<file path="src/rtl/ebpc_data_packer.sv">
// ebpc_data_packer: collects narrow decoded words into PACK-word beats with a
// per-lane keep mask, and rebuilds frame boundaries (last) from the per-frame
// word count supplied alongside the decoder stream.
module ebpc_data_packer #(
  parameter  int DATA_W        = 8,
  parameter  int LOG_MAX_WORDS = 24,
  parameter  int PACK          = 4,
  localparam int OUT_W         = DATA_W * PACK
) (
  input  logic                     clk_i,
  input  logic                     rst_i,
  input  logic [LOG_MAX_WORDS-1:0] num_words_i,
  input  logic                     num_words_vld_i,
  output logic                     num_words_rdy_o,
  input  logic [DATA_W-1:0]        data_i,
  input  logic                     vld_i,
  output logic                     rdy_o,
  output logic [OUT_W-1:0]         data_o,
  output logic [PACK-1:0]          keep_o,
  output logic                     last_o,
  output logic                     vld_o,
  input  logic                     rdy_i
);

  localparam int LANE_W = $clog2(PACK);

  typedef enum logic [1:0] {IDLE, FILL, OUT} state_e;

  state_e                   state_q, state_d;
  logic [LOG_MAX_WORDS-1:0] rem_q, rem_d;
  logic [LANE_W-1:0]        lane_q, lane_d;
  logic [OUT_W-1:0]         data_q, data_d;
  logic [PACK-1:0]          keep_q, keep_d;
  logic                     last_q, last_d;
  logic                     word_acc;

  // Remaining-word count never wraps below zero.
  function automatic logic [LOG_MAX_WORDS-1:0] dec_sat(input logic [LOG_MAX_WORDS-1:0] v);
    return (v == '0) ? v : v - 1'b1;
  endfunction

  // Handshake strobes decoded from state; forced low while reset is held.
  always_comb begin
    num_words_rdy_o = 1'b0;
    rdy_o           = 1'b0;
    vld_o           = 1'b0;
    if (!rst_i) begin
      case (state_q)
        IDLE:    num_words_rdy_o = 1'b1;
        FILL:    rdy_o = 1'b1;
        // A last beat must drain before the next frame's count is taken,
        // so input is only passed through for non-last beats.
        OUT: begin
          vld_o = 1'b1;
          rdy_o = rdy_i & ~last_q;
        end
        default: ;
      endcase
    end
  end

  assign word_acc = vld_i & rdy_o;

  // Next-state: count capture, lane filling, and beat hand-off.
  always_comb begin
    state_d = state_q;
    rem_d   = rem_q;
    lane_d  = lane_q;
    data_d  = data_q;
    keep_d  = keep_q;
    last_d  = last_q;
    case (state_q)
      IDLE: begin
        if (num_words_vld_i) begin
          rem_d   = num_words_i;
          lane_d  = '0;
          data_d  = '0;
          keep_d  = '0;
          // An empty frame still produces one empty last beat.
          last_d  = (num_words_i == '0);
          state_d = (num_words_i == '0) ? OUT : FILL;
        end
      end
      FILL: begin
        if (word_acc) begin
          data_d[lane_q*DATA_W +: DATA_W] = data_i;
          keep_d[lane_q] = 1'b1;
          rem_d  = dec_sat(rem_q);
          lane_d = lane_q + LANE_W'(1);
          if (lane_q == LANE_W'(PACK-1) || rem_q == LOG_MAX_WORDS'(1)) begin
            lane_d  = '0;
            last_d  = (rem_q == LOG_MAX_WORDS'(1));
            state_d = OUT;
          end
        end
      end
      OUT: begin
        if (rdy_i) begin
          data_d = '0;
          keep_d = '0;
          lane_d = '0;
          last_d = 1'b0;
          if (last_q) begin
            state_d = IDLE;
          end else begin
            state_d = FILL;
            // Word overlapping the beat hand-off starts the next beat.
            if (vld_i) begin
              data_d[DATA_W-1:0] = data_i;
              keep_d[0] = 1'b1;
              rem_d     = dec_sat(rem_q);
              lane_d    = LANE_W'(1);
              if (rem_q == LOG_MAX_WORDS'(1)) begin
                lane_d  = '0;
                last_d  = 1'b1;
                state_d = OUT;
              end
            end
          end
        end
      end
      default: state_d = IDLE;
    endcase
  end

  // State and beat registers; reset discards any partial beat.
  always_ff @(posedge clk_i) begin
    if (rst_i) begin
      state_q <= IDLE;
      rem_q   <= '0;
      lane_q  <= '0;
      data_q  <= '0;
      keep_q  <= '0;
      last_q  <= 1'b0;
    end else begin
      state_q <= state_d;
      rem_q   <= rem_d;
      lane_q  <= lane_d;
      data_q  <= data_d;
      keep_q  <= keep_d;
      last_q  <= last_d;
    end
  end

  assign data_o = data_q;
  assign keep_o = keep_q;
  assign last_o = last_q;

endmodule

</file>
<file path="config.mk">
export PLATFORM = ihp-sg13g2
export DESIGN_NAME = ebpc_data_packer
export DESIGN_NICKNAME = d
export VERILOG_FILES = /design/src/rtl/ebpc_data_packer.sv
export SDC_FILE = /design/constraint.sdc
export NUM_CORES = 1
export LEC_CHECK = 0
export BUFFER_PORTS_ARGS = -buffer_cell sg13g2_buf_2
export CAP_MARGIN = 10
export CORE_AREA = 25 25 166 169
export DETAILED_ROUTE_END_ITERATION = 6
export DIE_AREA = 0 0 191 194
export PLACE_DENSITY = 0.57
export SYNTH_ARGS = -nofsm -noshare
export SYNTH_HDL_FRONTEND = slang
export SYNTH_SLANG_ARGS = --single-unit
export TNS_END_PERCENT = 50
</file>
<file path="constraint.sdc">
create_clock -name clk_i -period 4.2 [get_ports clk_i]
set_input_delay 0.42 -clock clk_i [delete_from_list [all_inputs] [get_ports clk_i]]
set_output_delay 0.42 -clock clk_i [all_outputs]
set_load 0.005 [all_outputs]
</file>
-- After elaboration in Yosys (flattened, before gate mapping)
Index checks and enable logic that the tools add are counted.
- register bits after elaboration: 65
- bits of input ports: 37
- output and inout bits: 40
- logic and storage cells: 90
- $add $sub $neg: 3
- order comparisons: 2
- equality and inequality tests: 10
- shift operators: 2
- multiplexer cells: 53
- bitwise operators: 4
- reductions and logical operators: 10
- operator list (cell ; count):
    two-way mux 24 bit ; 6
    two-way mux 32 bit ; 3
    case mux 32 bit (3 select lines) ; 1
    case mux 24 bit (3 select lines) ; 1
    zero test 24 bit ; 2
    negation 5 -> 34 bit ; 1
    variable shift 8 x 34 -> 32 bit (first input constant) ; 1
    indexed part select 8 x 34 -> 32 bit ; 1
    bitwise mux 32 bit ; 1
    == test 24 x 1 -> 1 bit (second input constant) ; 1
    two-way mux 2 bit ; 12
    subtractor 24 x 1 -> 24 bit (second input constant) ; 1
    two-way mux 1 bit ; 18
    two-way mux 8 bit ; 2
    two-way mux 4 bit ; 3
    != test 2 bit (second input constant) ; 6
    case mux 2 bit (3 select lines) ; 2
    case mux 4 bit (3 select lines) ; 1
    AND reduction 4 bit ; 2
    AND reduction 6 bit ; 1
    AND reduction 5 bit ; 1
    == test 2 bit (second input constant) ; 2
    bitwise OR 4 bit ; 1
    less-than comparator 2 x 3 -> 1 bit (second input constant) ; 1
    12 further kinds ; 13

-- Longest topological paths before layout
Gate-level depths: netlist (run 1).
- depth in word-level cells: 7
- depth in mapped cells: 10
- mapped depth without buffers: 6

-- Worst setup path before layout (run 1)
Ideal clock, no wire load.
- path kind: input-to-reg
- from: in rst_i
- to: reg data_q[16] (netlist: data_o[16])
- setup time: 0.117 ns
- arrival time: 1.406 ns
- required time: 4.083 ns
- path slack: 2.677 ns
- stages: 9
- path buffers: 3
- cells stage by stage: buf_2 > nand3b_1 > nand3_1 > and2_1 > buf_2 > nand3b_1 > buf_1 > mux2_1 > and2_1
- cells in the longest elaborated chain, start to end: 4
- RTL lines (item ; RTL line ; source):
    from (decl) ; 11 ; input logic rst_i,
    two-way mux 1 bit ; 47 ; if (!rst_i) begin
    AND 1 bit ; 62 ; assign word_acc = vld_i & rdy_o;
    != test 2 bit (no source line) ; -- ;
    AND reduction 4 bit (no source line) ; -- ;
    to (signal assigned) ; 139 ; data_q <= data_d;
    to (decl) ; 32 ; logic [OUT_W-1:0] data_q, data_d;
Several ways; a longest one is shown, not always the timed one.
A chain may end at the register's enable or synchronous reset.

-- Final worst setup path (run 1)
- from: reg state_q[0]
- to: reg rem_q[13]
- cells in the longest elaborated chain, start to end: 6
- elaborated cells on any way between the ends: 14
- classes of those cells: 7 x eq/ne; 3 x mux; 1 x bitwise; 3 x reduce/logical
- RTL lines (item ; RTL line ; source):
    from (decl) ; 29 ; state_e state_q, state_d;
    from (signal assigned) ; 136 ; state_q <= state_d;
    == test 2 bit or == test 2 x 1 -> 1 bit (tied branches) ; 48, 72 ;
    case mux 1 bit (2 select lines) ; 48 ; case (state_q)
    two-way mux 1 bit ; 47 ;
    AND 1 bit ; 62 ;
    != test 2 bit (no source line) ; -- ;
    AND reduction 6 bit (no source line) ; -- ;
    to (signal assigned) ; 137 ; rem_q <= rem_d;
    to (decl) ; 30 ; logic [LOG_MAX_WORDS-1:0] rem_q, rem_d;
Several ways; a longest one is shown, not always the timed one.

==> out/qor.csv, run 1 <==
stage,metric,value,unit
finish,antenna_cells,0,
setup_path,cp_data_required_time,4.37,ns
finish,nets,627,
setup_path,worstSetupStartpointType,flop,
clock_tree,holdBufCountCts,0,
timing,slew_headroom,0.7894,
drt,via_count,3488,
flow_run,drv_cap,0,
logic_synthesis,syn_inst,436,
floorplanning,die_w,191,um
logic_synthesis,synth_top_area_frac,0.4699,
clock_tree,htree_levels,4,
min_path,min_path_type,flop to flop,
clock_tree,cts.repair.resized,0,
clock_tree,cts_root_buf,buf_8,
global_routing,grt_pass1_vias,3592,
power_and_ir_drop,vdd_ir_drop_max,7.187,mV
floorplanning,ioPinCount,77,
timing,finClkSkew,0.01165,ns
finish,drive_above_1_share,0.1658,
drt,drtPass1Iterations,4,
logic_synthesis,synth.distinct_cells,34,
power_and_ir_drop,powerDensity,233.0,nW/um^2
setup_path,timing.rr.end,rem_q[13],
placed_design,post-dp-hpwl,12.23,mm
global_routing,grt-ovfl-total,0,
timing,setup_tns,0,ns
logic_synthesis,ys_ff_latch,65,
setup_path,path_class,flop to flop,
logic_synthesis,ys_seq_area_frac,0.4699,
global_routing,grt_pass1_wl,23.85,mm
global_routing,grt_start_max_net_pins,17,
min_path,min-delay-start,data_o[1],
timing,holdWs,0.2957,ns
timing,tightest_slew,0.5280,ns
drt,postRouteAntennaNets,0,
floorplanning,start_util,0.3457,
logic_synthesis,synthTopCellsByCount,"dfrbpq_1, o21ai_1, a21oi_1, nand2_1, nor2_1",
clock_tree,clock_path_buffers,2,
power_and_ir_drop,leakagePower,0.7258,uW
global_routing,antenna_found_initial,0,
logic_synthesis,synth.area.top_cells,"dfrbpq_1, o21ai_1, a21oi_1, mux2_1, and2_1",
timing,setup_viol,0,
setup_path,r2r-start,state_q[0],
drt,drt_iter0_drc,267,
setup_path,rr_worst_depth,11,
floorplanning,rows,37,
placed_design,placed_cell_area,7816,um^2
floorplanning,n_tap_cell,0,
logic_synthesis,postSynthAreaPerCell,15.54,um^2
floorplanning,die_y,194,um
logic_synthesis,yosysMostFrequentCell,dfrbpq_1,
outcome,outcome,"finished, violations left",
timing,timing.fmax,0.5239,GHz
min_path,hold_end,data_o[1],
clock_tree,cts.clk_slew.worst_paths,0.03,ns
outcome,violations,max-fanout violations,
min_path,whs_path_depth,2,
clock_tree,cts-buffers-inserted,17,
placed_design,gp_congestion,0.5291,
timing,drv_slew,0,
timing,drv_fanout,1,
logic_synthesis,netlist_area,6777,um^2
drt,wire_per_inst,25.64,um
clock_tree,worstSkewPairLatency,0.29,ns
placed_design,io_buffer_count,76,
clock_tree,cts_setup_buffers,0,
timing,grt_setup_unrepaired,false,
drt,wl,15.46,mm
clock_tree,cts_tree,built,
setup_path,cp.arrival,2.07,ns
logic_synthesis,yosysWarningCount,1,
timing,finalHoldViolCount,0,
timing,fin_crit_sh,0.4545,
clock_tree,cts_sinks,65,
finish,stdcell_area,8647,um^2
floorplanning,dieArea,37050,um^2
logic_synthesis,synth_largest_area_cell,dfrbpq_1,
logic_synthesis,synth_flop_cell,dfrbpq_1,
drt,post-route-drc-count,0,
drt,drt-vias-per-instance,5.784,
timing,min_period,1.909,ns
floorplanning,coreArea,19600,um^2
setup_path,crit_path_end_kind,flop,
setup_path,path_max_fanout,8,
finish,area.growth.synth_to_final,27.60,%
finish,final_core_utilization,0.4411,
setup_path,r2r_slack,2.29,ns
global_routing,grt_usage,0.05728,
==> final cells by class <==
type	instances	area, um^2
clock buffer	17	749.3
clock inverter	15	81.65
fill	1229	10960
inverter	23	125.2
multi-input combinational	314	3143
sequential	65	3184
tie	65	471.7
timing repair buffer	104	892.7
==> power by group <==
| group | switching [uW] | total (uW) | internal (uW) |
|---|---|---|---|
| logic | 172 | 277 | 105 |
| registers | 25.9 | 917 | 891 |
| clock network | 240 | 820 | 580 |
==> layer usage <==
layer,GRT usage,vias to the layer above,wire [um]
Metal2,0.1379,1620,8111
Metal1,-,1831,-
Metal4,0,0,130
Metal5,0,-,0
Metal3,0.09594,37,7216
==> registers in the layout (all words and copies together) (netlist names) <==
signal and cells:
last_o 1, data_o 32, lane_q 2, state_q 2, rem_q 24, keep_o 4
==> cell usage in the layout (no fill, tap or decap), drive strengths merged, types with 2 or more instances in the layout <==
master and instances:
mux2 19, and3 2, nor3 11, or4 6, inv 38, nor2b 2
a21o 3, nand3 13, buf 121, dfrbpq 65, and4 3, nand2 33
a22oi 14, o21ai 48, tiehi 65, nand4 7, a221oi 6, or3 2
nor2 34, and2 29, nor4 14, nand2b 21, nand3b 2, or2 3
a21oi 40
==> worst max path at each step <==
stage | startpoint | endpoint | slack (ns)
floorplan | rst_i | data_o[16] | 2.68
global placement | rst_i | rem_q[0] | 2.33
detailed placement | rst_i | rem_q[0] | 2.25
CTS | state_q[0] | rem_q[13] | 2.32
global route | state_q[0] | rem_q[13] | 2.14
finish | state_q[0] | rem_q[13] | 2.29
==> critical path, stage by stage (launching register included) <==
cell and delay [ns]:
dfrbpq_1 0.22, buf_1 0.15, buf_1 0.17, xnor2_1 0.21, buf_1 0.19, buf_1 0.18
buf_1 0.19, buf_1 0.19, nand2_1 0.09, o21ai_1 0.05, nand2_1 0.08, a21oi_1 0.07
==> kinds of logic after synthesis <==
kind of cell	synth area share
compound gates	0.1595
other cells	0.001071
xor+xnor	0.004284
flops	0.4699
mux	0.05087
simple gates	0.2490
buf+inv	0.06533
==> through the flow <==
step	std cells	setup slack [ns]	power [uW]
3_5_place_dp	571	2.251	1196
4_1_cts	603	2.317	2026
5_1_grt	603	2.142	2097
3_3_place_gp	571	2.332	1194
2_1_floorplan	500	2.677	1128
6_report	603	2.291	2015
Power figures use the tool's default switching activity.
==> inputs of run 2 (changes only) <==
--- a/config.mk
+++ b/config.mk
@@ -5,6 +5,7 @@
 export SDC_FILE = /design/constraint.sdc
 export NUM_CORES = 1
 export LEC_CHECK = 0
+export ABC_AREA = 1
 export BUFFER_PORTS_ARGS = -buffer_cell sg13g2_buf_2
 export CAP_MARGIN = 10
 export CORE_AREA = 25 25 166 169
==> constraint.sdc (replaced) <==
create_clock -name clk_i -period 2 [get_ports clk_i]
set_input_delay 0.2 -clock clk_i [delete_from_list [all_inputs] [get_ports clk_i]]
set_output_delay 0.2 -clock clk_i [all_outputs]
set_load 0.005 [all_outputs]
==> out/qor.csv, run 2 <==
stage,metric,value,unit,change
timing,drv_fanout,1,,unchanged
drt,drt-vias-per-instance,5.330,,-7.8%
clock_tree,cts.repair.resized,0,,unchanged
placed_design,placed_cells,640,,+12%
clock_tree,cts_sinks,65,,unchanged
logic_synthesis,yosysWarningCount,1,,unchanged
finish,largest_reg_flops,32,,unchanged
global_routing,grt-ovfl-total,0,,unchanged
logic_synthesis,ys_seq_area_frac,0.4668,,-0.003148
setup_path,path_class,flop to flop,,
drt,postRouteAntennaNets,0,,unchanged
drt,post-route-drc-count,0,,unchanged
clock_tree,worstSkewPairLatency,0.29,ns,about the same
power_and_ir_drop,vdd_ir_drop_max,5.697,mV,-21%
outcome,outcome,"finished, violations left",,
global_routing,grt_usage,0.05643,,-0.0008526
placed_design,gp_congestion,0.5376,,+1.6%
global_routing,grt_pass1_wl,23.48,mm,-1.5%
finish,instances_no_fill,672,,+11%
power_and_ir_drop,pwr-share-clk,0.302,,-0.105
floorplanning,ioPinCount,77,,unchanged
timing,tightest_slew,0.3498,ns,-0.1782 ns
setup_path,path_max_fanout,8,,unchanged
floorplanning,die_w,191,um,unchanged
logic_synthesis,synthTopCellsByCount,"dfrbpq_1, o21ai_1, nand2_1, nor2_1, a21oi_1",,
power_and_ir_drop,p_int,3978,uW,+150%
placed_design,io_buffer_count,76,,unchanged
timing,grt_setup_unrepaired,false,,
flow_run,drv_cap,0,,unchanged
timing,finClkSkew,0.004835,ns,-0.006819 ns
finish,drive_above_1_share,0.1949,,+0.02910
placed_design,post-dp-hpwl,12.30,mm,+0.52%
logic_synthesis,synth_largest_area_cell,dfrbpq_1,,
timing,slew_headroom,0.8605,,+0.07106
power_and_ir_drop,powerDensity,646.8,nW/um^2,+180%
outcome,violations,max-fanout violations,,
global_routing,antenna_found_initial,0,,unchanged
timing,setup_tns,0,ns,unchanged
floorplanning,n_tap_cell,0,,unchanged
floorplanning,die_y,194,um,unchanged
clock_tree,clock_path_buffers,2,,unchanged
timing,drv_slew,0,,unchanged
drt,via_count,3582,,+2.7%
power_and_ir_drop,pwr-share-seq,0.401,,-0.054
floorplanning,coreArea,19600,um^2,unchanged
global_routing,grt_pass1_vias,3666,,+2.1%
timing,min_period,1.578,ns,-0.3304 ns
clock_tree,holdBufCountCts,0,,unchanged
logic_synthesis,syn_inst,488,,+12%
drt,wire_per_inst,22.56,um,-12%
clock_tree,cts.clk_slew.worst_paths,0.03,ns,about the same
setup_path,cp.arrival,1.74,ns,-0.33 ns
power_and_ir_drop,p_sw,1711,uW,+290%
finish,multiInputGateArea,3021,um^2,-3.9%
power_and_ir_drop,swShare,0.3007,,+0.08308
power_and_ir_drop,share_comb_of_total_power,0.297,,+0.159
logic_synthesis,netlist_area,6822,um^2,+0.67%
power_and_ir_drop,leakagePower,0.7176,uW,-1.1%
finish,nets,696,,+11%
setup_path,cp_data_required_time,2.16,ns,-2.21 ns
timing,finalHoldViolCount,0,,unchanged
logic_synthesis,postSynthAreaPerCell,13.98,um^2,-10%
drt,drtPass1Iterations,4,,unchanged
clock_tree,htree_levels,4,,unchanged
clock_tree,cts_setup_buffers,0,,unchanged
finish,final_common_cell,buf_2,,
drt,wl,15.16,mm,-1.9%
floorplanning,start_util,0.3480,,+0.002314
finish,layout_common_cells,"buf_2, inv_1, o21ai_1, dfrbpq_1, tiehi",,
min_path,min_path_type,input port to flop,,
finish,n_fill_cell,1230,,+0.081%
finish,area.growth.synth_to_final,28.94,%,
timing,timing.fmax,0.6335,GHz,+21%
logic_synthesis,synth.area.top_cells,"dfrbpq_1, o21ai_1, a21oi_1, nand2_1, nor2_1",,
finish,antenna_cells,0,,unchanged
setup_path,crit_path_end_kind,flop,,
logic_synthesis,synth_top_area_frac,0.4668,,-0.003148
drt,drt_iter0_drc,154,,-42%
timing,fin_crit_sh,0.7892,,+0.3347
logic_synthesis,synth_flop_cell,dfrbpq_1,,
logic_synthesis,synth.distinct_cells,30,,-12%
floorplanning,dieArea,37050,um^2,unchanged
finish,final-seq-area,3184,um^2,unchanged
clock_tree,cts-buffers-inserted,17,,unchanged
clock_tree,cts_root_buf,buf_8,,
global_routing,grt_start_max_net_pins,17,,unchanged
setup_path,worstSetupStartpointType,flop,,
logic_synthesis,ys_ff_latch,65,,unchanged
clock_tree,cts_tree,built,,
timing,setup_viol,0,,unchanged
floorplanning,rows,37,,unchanged
run 2: logic make-up (layout without fill, tap and decap cells):
family,Yosys count,after routing,share of synthesized area
compound gates,131,131,0.1803
xor+xnor,2,2,0.004255
buf+inv,80,200,0.08936
flops,65,65,0.4668
other cells,1,65,0.001064
simple gates,209,209,0.2583
run 2: final timing paths:
| check | endpoint | cells after the start | slack, ns | from |
|---|---|---|---|---|
| setup reg to reg | rem_q[9] | 11 | 0.42 | rem_q[6] |
| hold / removal | rem_q[2] | 2 | 0.10 | rst_i |
| setup / recovery | rem_q[9] | 11 | 0.42 | rem_q[6] |
| hold reg to reg | data_o[23] | 2 | 0.29 | data_o[23] |
run 2: final cells by class:
class / instances / area share
Sequential cell: 65 / 0.3620
Multi-Input combinational cell: 342 / 0.3434
Timing Repair Buffer: 111 / 0.1093
Clock buffer: 17 / 0.08519
Tie cell: 65 / 0.05363
Inverter: 57 / 0.03713
Clock inverter: 15 / 0.009282
run 2: per-stage QoR:
step | instance area [um^2] | utilization | worst slack, ns | hold WS (ns) | power, uW
after floorplan | 7287 | - | 0.6863 | 0.2729 | 3597
after global placement | 7965 | 0.4063 | 0.4991 | 0.2770 | 3969
after detailed placement | 7965 | 0.4063 | 0.4348 | 0.2827 | 3983
after CTS | 8796 | 0.4487 | 0.4194 | 0.08820 | 5725
after global routing | 8796 | 0.4487 | 0.2392 | 0.09248 | 6033
final | 8796 | 0.4487 | 0.4215 | 0.1030 | 5690
run 2: power groups by stage:
stage	Sequential (uW)	Clock, uW	Combinational (uW)
after global placement	2290	0	1680
after CTS	2280	1750	1690
after floorplan	2250	0	1340
after global routing	2310	1800	1920
final	2280	1720	1690
after detailed placement	2300	0	1690
run 2: critical path: stages (launching register included):
cell	delay, ns
dfrbpq_1	0.19
nor2_1	0.12
nand2_2	0.10
nor2_2	0.10
nand3_1	0.14
nor2_2	0.10
nand3_1	0.12
nand2_2	0.12
buf_8	0.11
buf_1	0.16
nor2_1	0.07
nor3_1	0.10
run 2: routing by layer:
metal / part of all wire / vias to the layer above / wire length (um) / global-route usage
Metal5: 0 / - / 0 / 0
Metal2: 0.53 / 1595 / 7970 / 0.1364
Metal1: - / 1941 / - / -
Metal4: 0.017 / 0 / 257 / 0
Metal3: 0.46 / 46 / 6935 / 0.09416
==> inputs of run 3 (changes only) <==
--- a/config.mk
+++ b/config.mk
@@ -11,7 +11,7 @@
 export CORE_AREA = 25 25 166 169
 export DETAILED_ROUTE_END_ITERATION = 6
 export DIE_AREA = 0 0 191 194
-export PLACE_DENSITY = 0.57
+export PLACE_DENSITY = 0.59
 export SYNTH_ARGS = -nofsm -noshare
 export SYNTH_HDL_FRONTEND = slang
 export SYNTH_SLANG_ARGS = --single-unit
==> constraint.sdc (replaced) <==
create_clock -name clk_i -period 1.4 [get_ports clk_i]
set_input_delay 0.14 -clock clk_i [delete_from_list [all_inputs] [get_ports clk_i]]
set_output_delay 0.14 -clock clk_i [all_outputs]
set_load 0.005 [all_outputs]
==> out/qor.csv, run 3 (same netlist as run 2, synthesis figures left out) <==
stage,metric,value,unit,change
setup_path,cp_cell_sequence,"inv_4, nor2_2, inv_1, o21ai_1, nor2b_2, buf_1, a21oi_1, buf_4, buf_2, o21ai_1, a21oi_1",,
placed_design,post-dp-hpwl,12.81,mm,+4.2%
setup_path,critPathMaxStageDelay,0.21,ns,+0.02 ns
power_and_ir_drop,leakagePower,0.6873,uW,-4.2%
power_and_ir_drop,powerDensity,926.8,nW/um^2,+43%
finish,nets,736,,+5.7%
global_routing,antenna_found_initial,0,,unchanged
setup_path,r2r_slack,0.05,ns,-0.37 ns
timing,finClkSkew,0.01079,ns,+0.005957 ns
global_routing,grt_start_max_net_pins,17,,unchanged
clock_tree,cts_sinks,65,,unchanged
timing,setup_viol,0,,unchanged
outcome,outcome,"finished, violations left",,
clock_tree,cts_tree,built,,
clock_tree,holdBufCountCts,0,,unchanged
finish,stdcell_area,9261,um^2,+5.3%
clock_tree,cts.clk_slew.worst_paths,0.03,ns,about the same
clock_tree,htree_levels,4,,unchanged
global_routing,grt-ovfl-total,0,,unchanged
timing,drv_slew,0,,unchanged
global_routing,gr-max-usage-layer,Metal2,,
drt,drtPass1Iterations,4,,unchanged
power_and_ir_drop,vdd_ir_drop_max,22.40,mV,+290%
global_routing,grt_pass1_vias,3935,,+7.3%
drt,postRouteAntennaNets,0,,unchanged
clock_tree,cts_root_buf,buf_8,,
finish,final-seq-area,3193,um^2,+0.28%
setup_path,timing.rr.end,data_o[16],,
setup_path,path_max_fanout,8,,unchanged
setup_path,crit_path_end_kind,flop,,
setup_path,worstSetupStartpointType,flop,,
outcome,violations,max-fanout violations,,
timing,drv_fanout,1,,unchanged
global_routing,grt_usage,0.05859,,+0.002158
floorplanning,die_y,194,um,unchanged
clock_tree,clock_path_buffers,2,,unchanged
floorplanning,coreArea,19600,um^2,unchanged
clock_tree,worstSkewPairLatency,0.30,ns,about the same
timing,fin_crit_sh,0.9645,,+0.1753
drt,post-route-drc-count,0,,unchanged
drt,drt_iter0_drc,198,,+29%
setup_path,rr_worst_depth,11,,unchanged
setup_path,r2r-start,state_q[1],,
finish,antenna_cells,0,,unchanged
finish,n_fill_cell,1244,,+1.1%
floorplanning,rows,37,,unchanged
floorplanning,ioPinCount,77,,unchanged
finish,drive_above_1_share,0.2346,,+0.03961
setup_path,crit_start,state_q[1],,
floorplanning,die_w,191,um,unchanged
min_path,min_path_type,input port to flop,,
floorplanning,dieArea,37050,um^2,unchanged
global_routing,grtUsagemetal3,0.09865,,+0.004488
timing,timing.fmax,0.7406,GHz,+17%
global_routing,use_metal2,0.1404,,+0.004050
timing,tightest_slew,0.2645,ns,-0.08530 ns
finish,final_common_cell,buf_2,,
drt,drt-vias-per-instance,5.256,,-1.4%
placed_design,placed_cell_area,8201,um^2,+3.0%
setup_path,worstSetupEndpoint,data_o[16],,
setup_path,cp_data_required_time,1.56,ns,-0.60 ns
drt,via_count,3742,,+4.5%
flow_run,drv_cap,0,,unchanged
global_routing,grt_use_metal4,0,,unchanged
finish,multiInputGateArea,3072,um^2,+1.7%
finish,area.growth.synth_to_final,35.74,%,
placed_design,io_buffer_count,76,,unchanged
drt,wire_per_inst,22.21,um,-1.5%
finish,largest_reg_flops,32,,unchanged
floorplanning,n_tap_cell,0,,unchanged
placed_design,gp_congestion,0.5319,,-1.1%
min_path,whs_path_depth,3,,+1
min_path,min-delay-start,data_i[7],,
finish,layout_common_cells,"buf_2, inv_1, o21ai_1, tiehi, dfrbpq_1",,
power_and_ir_drop,p_total,8583,uW,+51%
setup_path,path_class,flop to flop,,
timing,holdWs,0.05852,ns,-0.04449 ns
floorplanning,start_util,0.3480,,unchanged
drt,wl,15.82,mm,+4.3%
clock_tree,cts-buffers-inserted,17,,unchanged
setup_path,cp.arrival,1.51,ns,-0.23 ns
timing,finalHoldViolCount,0,,unchanged
global_routing,grt_pass1_wl,24.50,mm,+4.4%
setup_path,cpMaxStageDelayCell,dfrbpq_2,,
timing,grt_setup_unrepaired,true,,
timing,min_period,1.350,ns,-0.2282 ns
timing,slew_headroom,0.8945,,+0.03402
==> run 3: final cells by class <==
class / instances / area share
clock buffer: 17 / 0.08092
clock inverter: 15 / 0.008817
inverter: 57 / 0.03605
multi-input combinational: 342 / 0.3317
sequential: 65 / 0.3448
tie: 65 / 0.05094
timing repair buffer: 151 / 0.1467
==> run 3: critical path: cells and delay by family (launching register included) <==
| family | cells | cell delay (ns) |
|---|---|---|
| buf+inv | 5 | 0.46 |
| simple gates | 2 | 0.13 |
| flops | 1 | 0.21 |
| compound gates | 4 | 0.41 |
==> run 3: worst min path at each step <==
stage / to / slack [ns]
after floorplan: rem_q[23] / 0.26
after global placement: data_o[23] / 0.28
after detailed placement: data_o[23] / 0.28
after CTS: data_o[31] / 0.04
after global routing: data_o[23] / 0.04
final: data_o[31] / 0.06
==> run 3: where the power goes <==
group          internal (uW)  total (uW)  switching [uW]
sequential              3060        3250             185
clock                   1740        2450             711
combinational           1220        2890            1670
total                   6020        8580            2560
==> run 3: through the flow <==
stage / setup WS [ns] / setup TNS [ns] / cells / utilization
4_1_cts: 0.003693 / 0 / 702 / 0.4613
3_3_place_gp: 0.05980 / 0 / 669 / 0.4184
3_5_place_dp: -0.02354 / -0.02354 / 669 / 0.4184
6_report: 0.04972 / 0 / 712 / 0.4724
5_1_grt: -0.05079 / -0.5084 / 712 / 0.4724
2_1_floorplan: 0.08625 / 0 / 552 / -
==> run 3: routing by layer <==
metal / wire length, um / up-vias
Metal4: 276 / 0
Metal5: 0 / -
Metal3: 7141 / 67
Metal1: - / 2019
Metal2: 8399 / 1656
==> run 3: timing repair <==
item,in CTS,in global routing
cloned,0,0
hold endpoints to repair,0,0
pin swaps,1,8
gates resized for setup,2,36
setup buffers,1,10
endpoints found under the setup margin,10,58
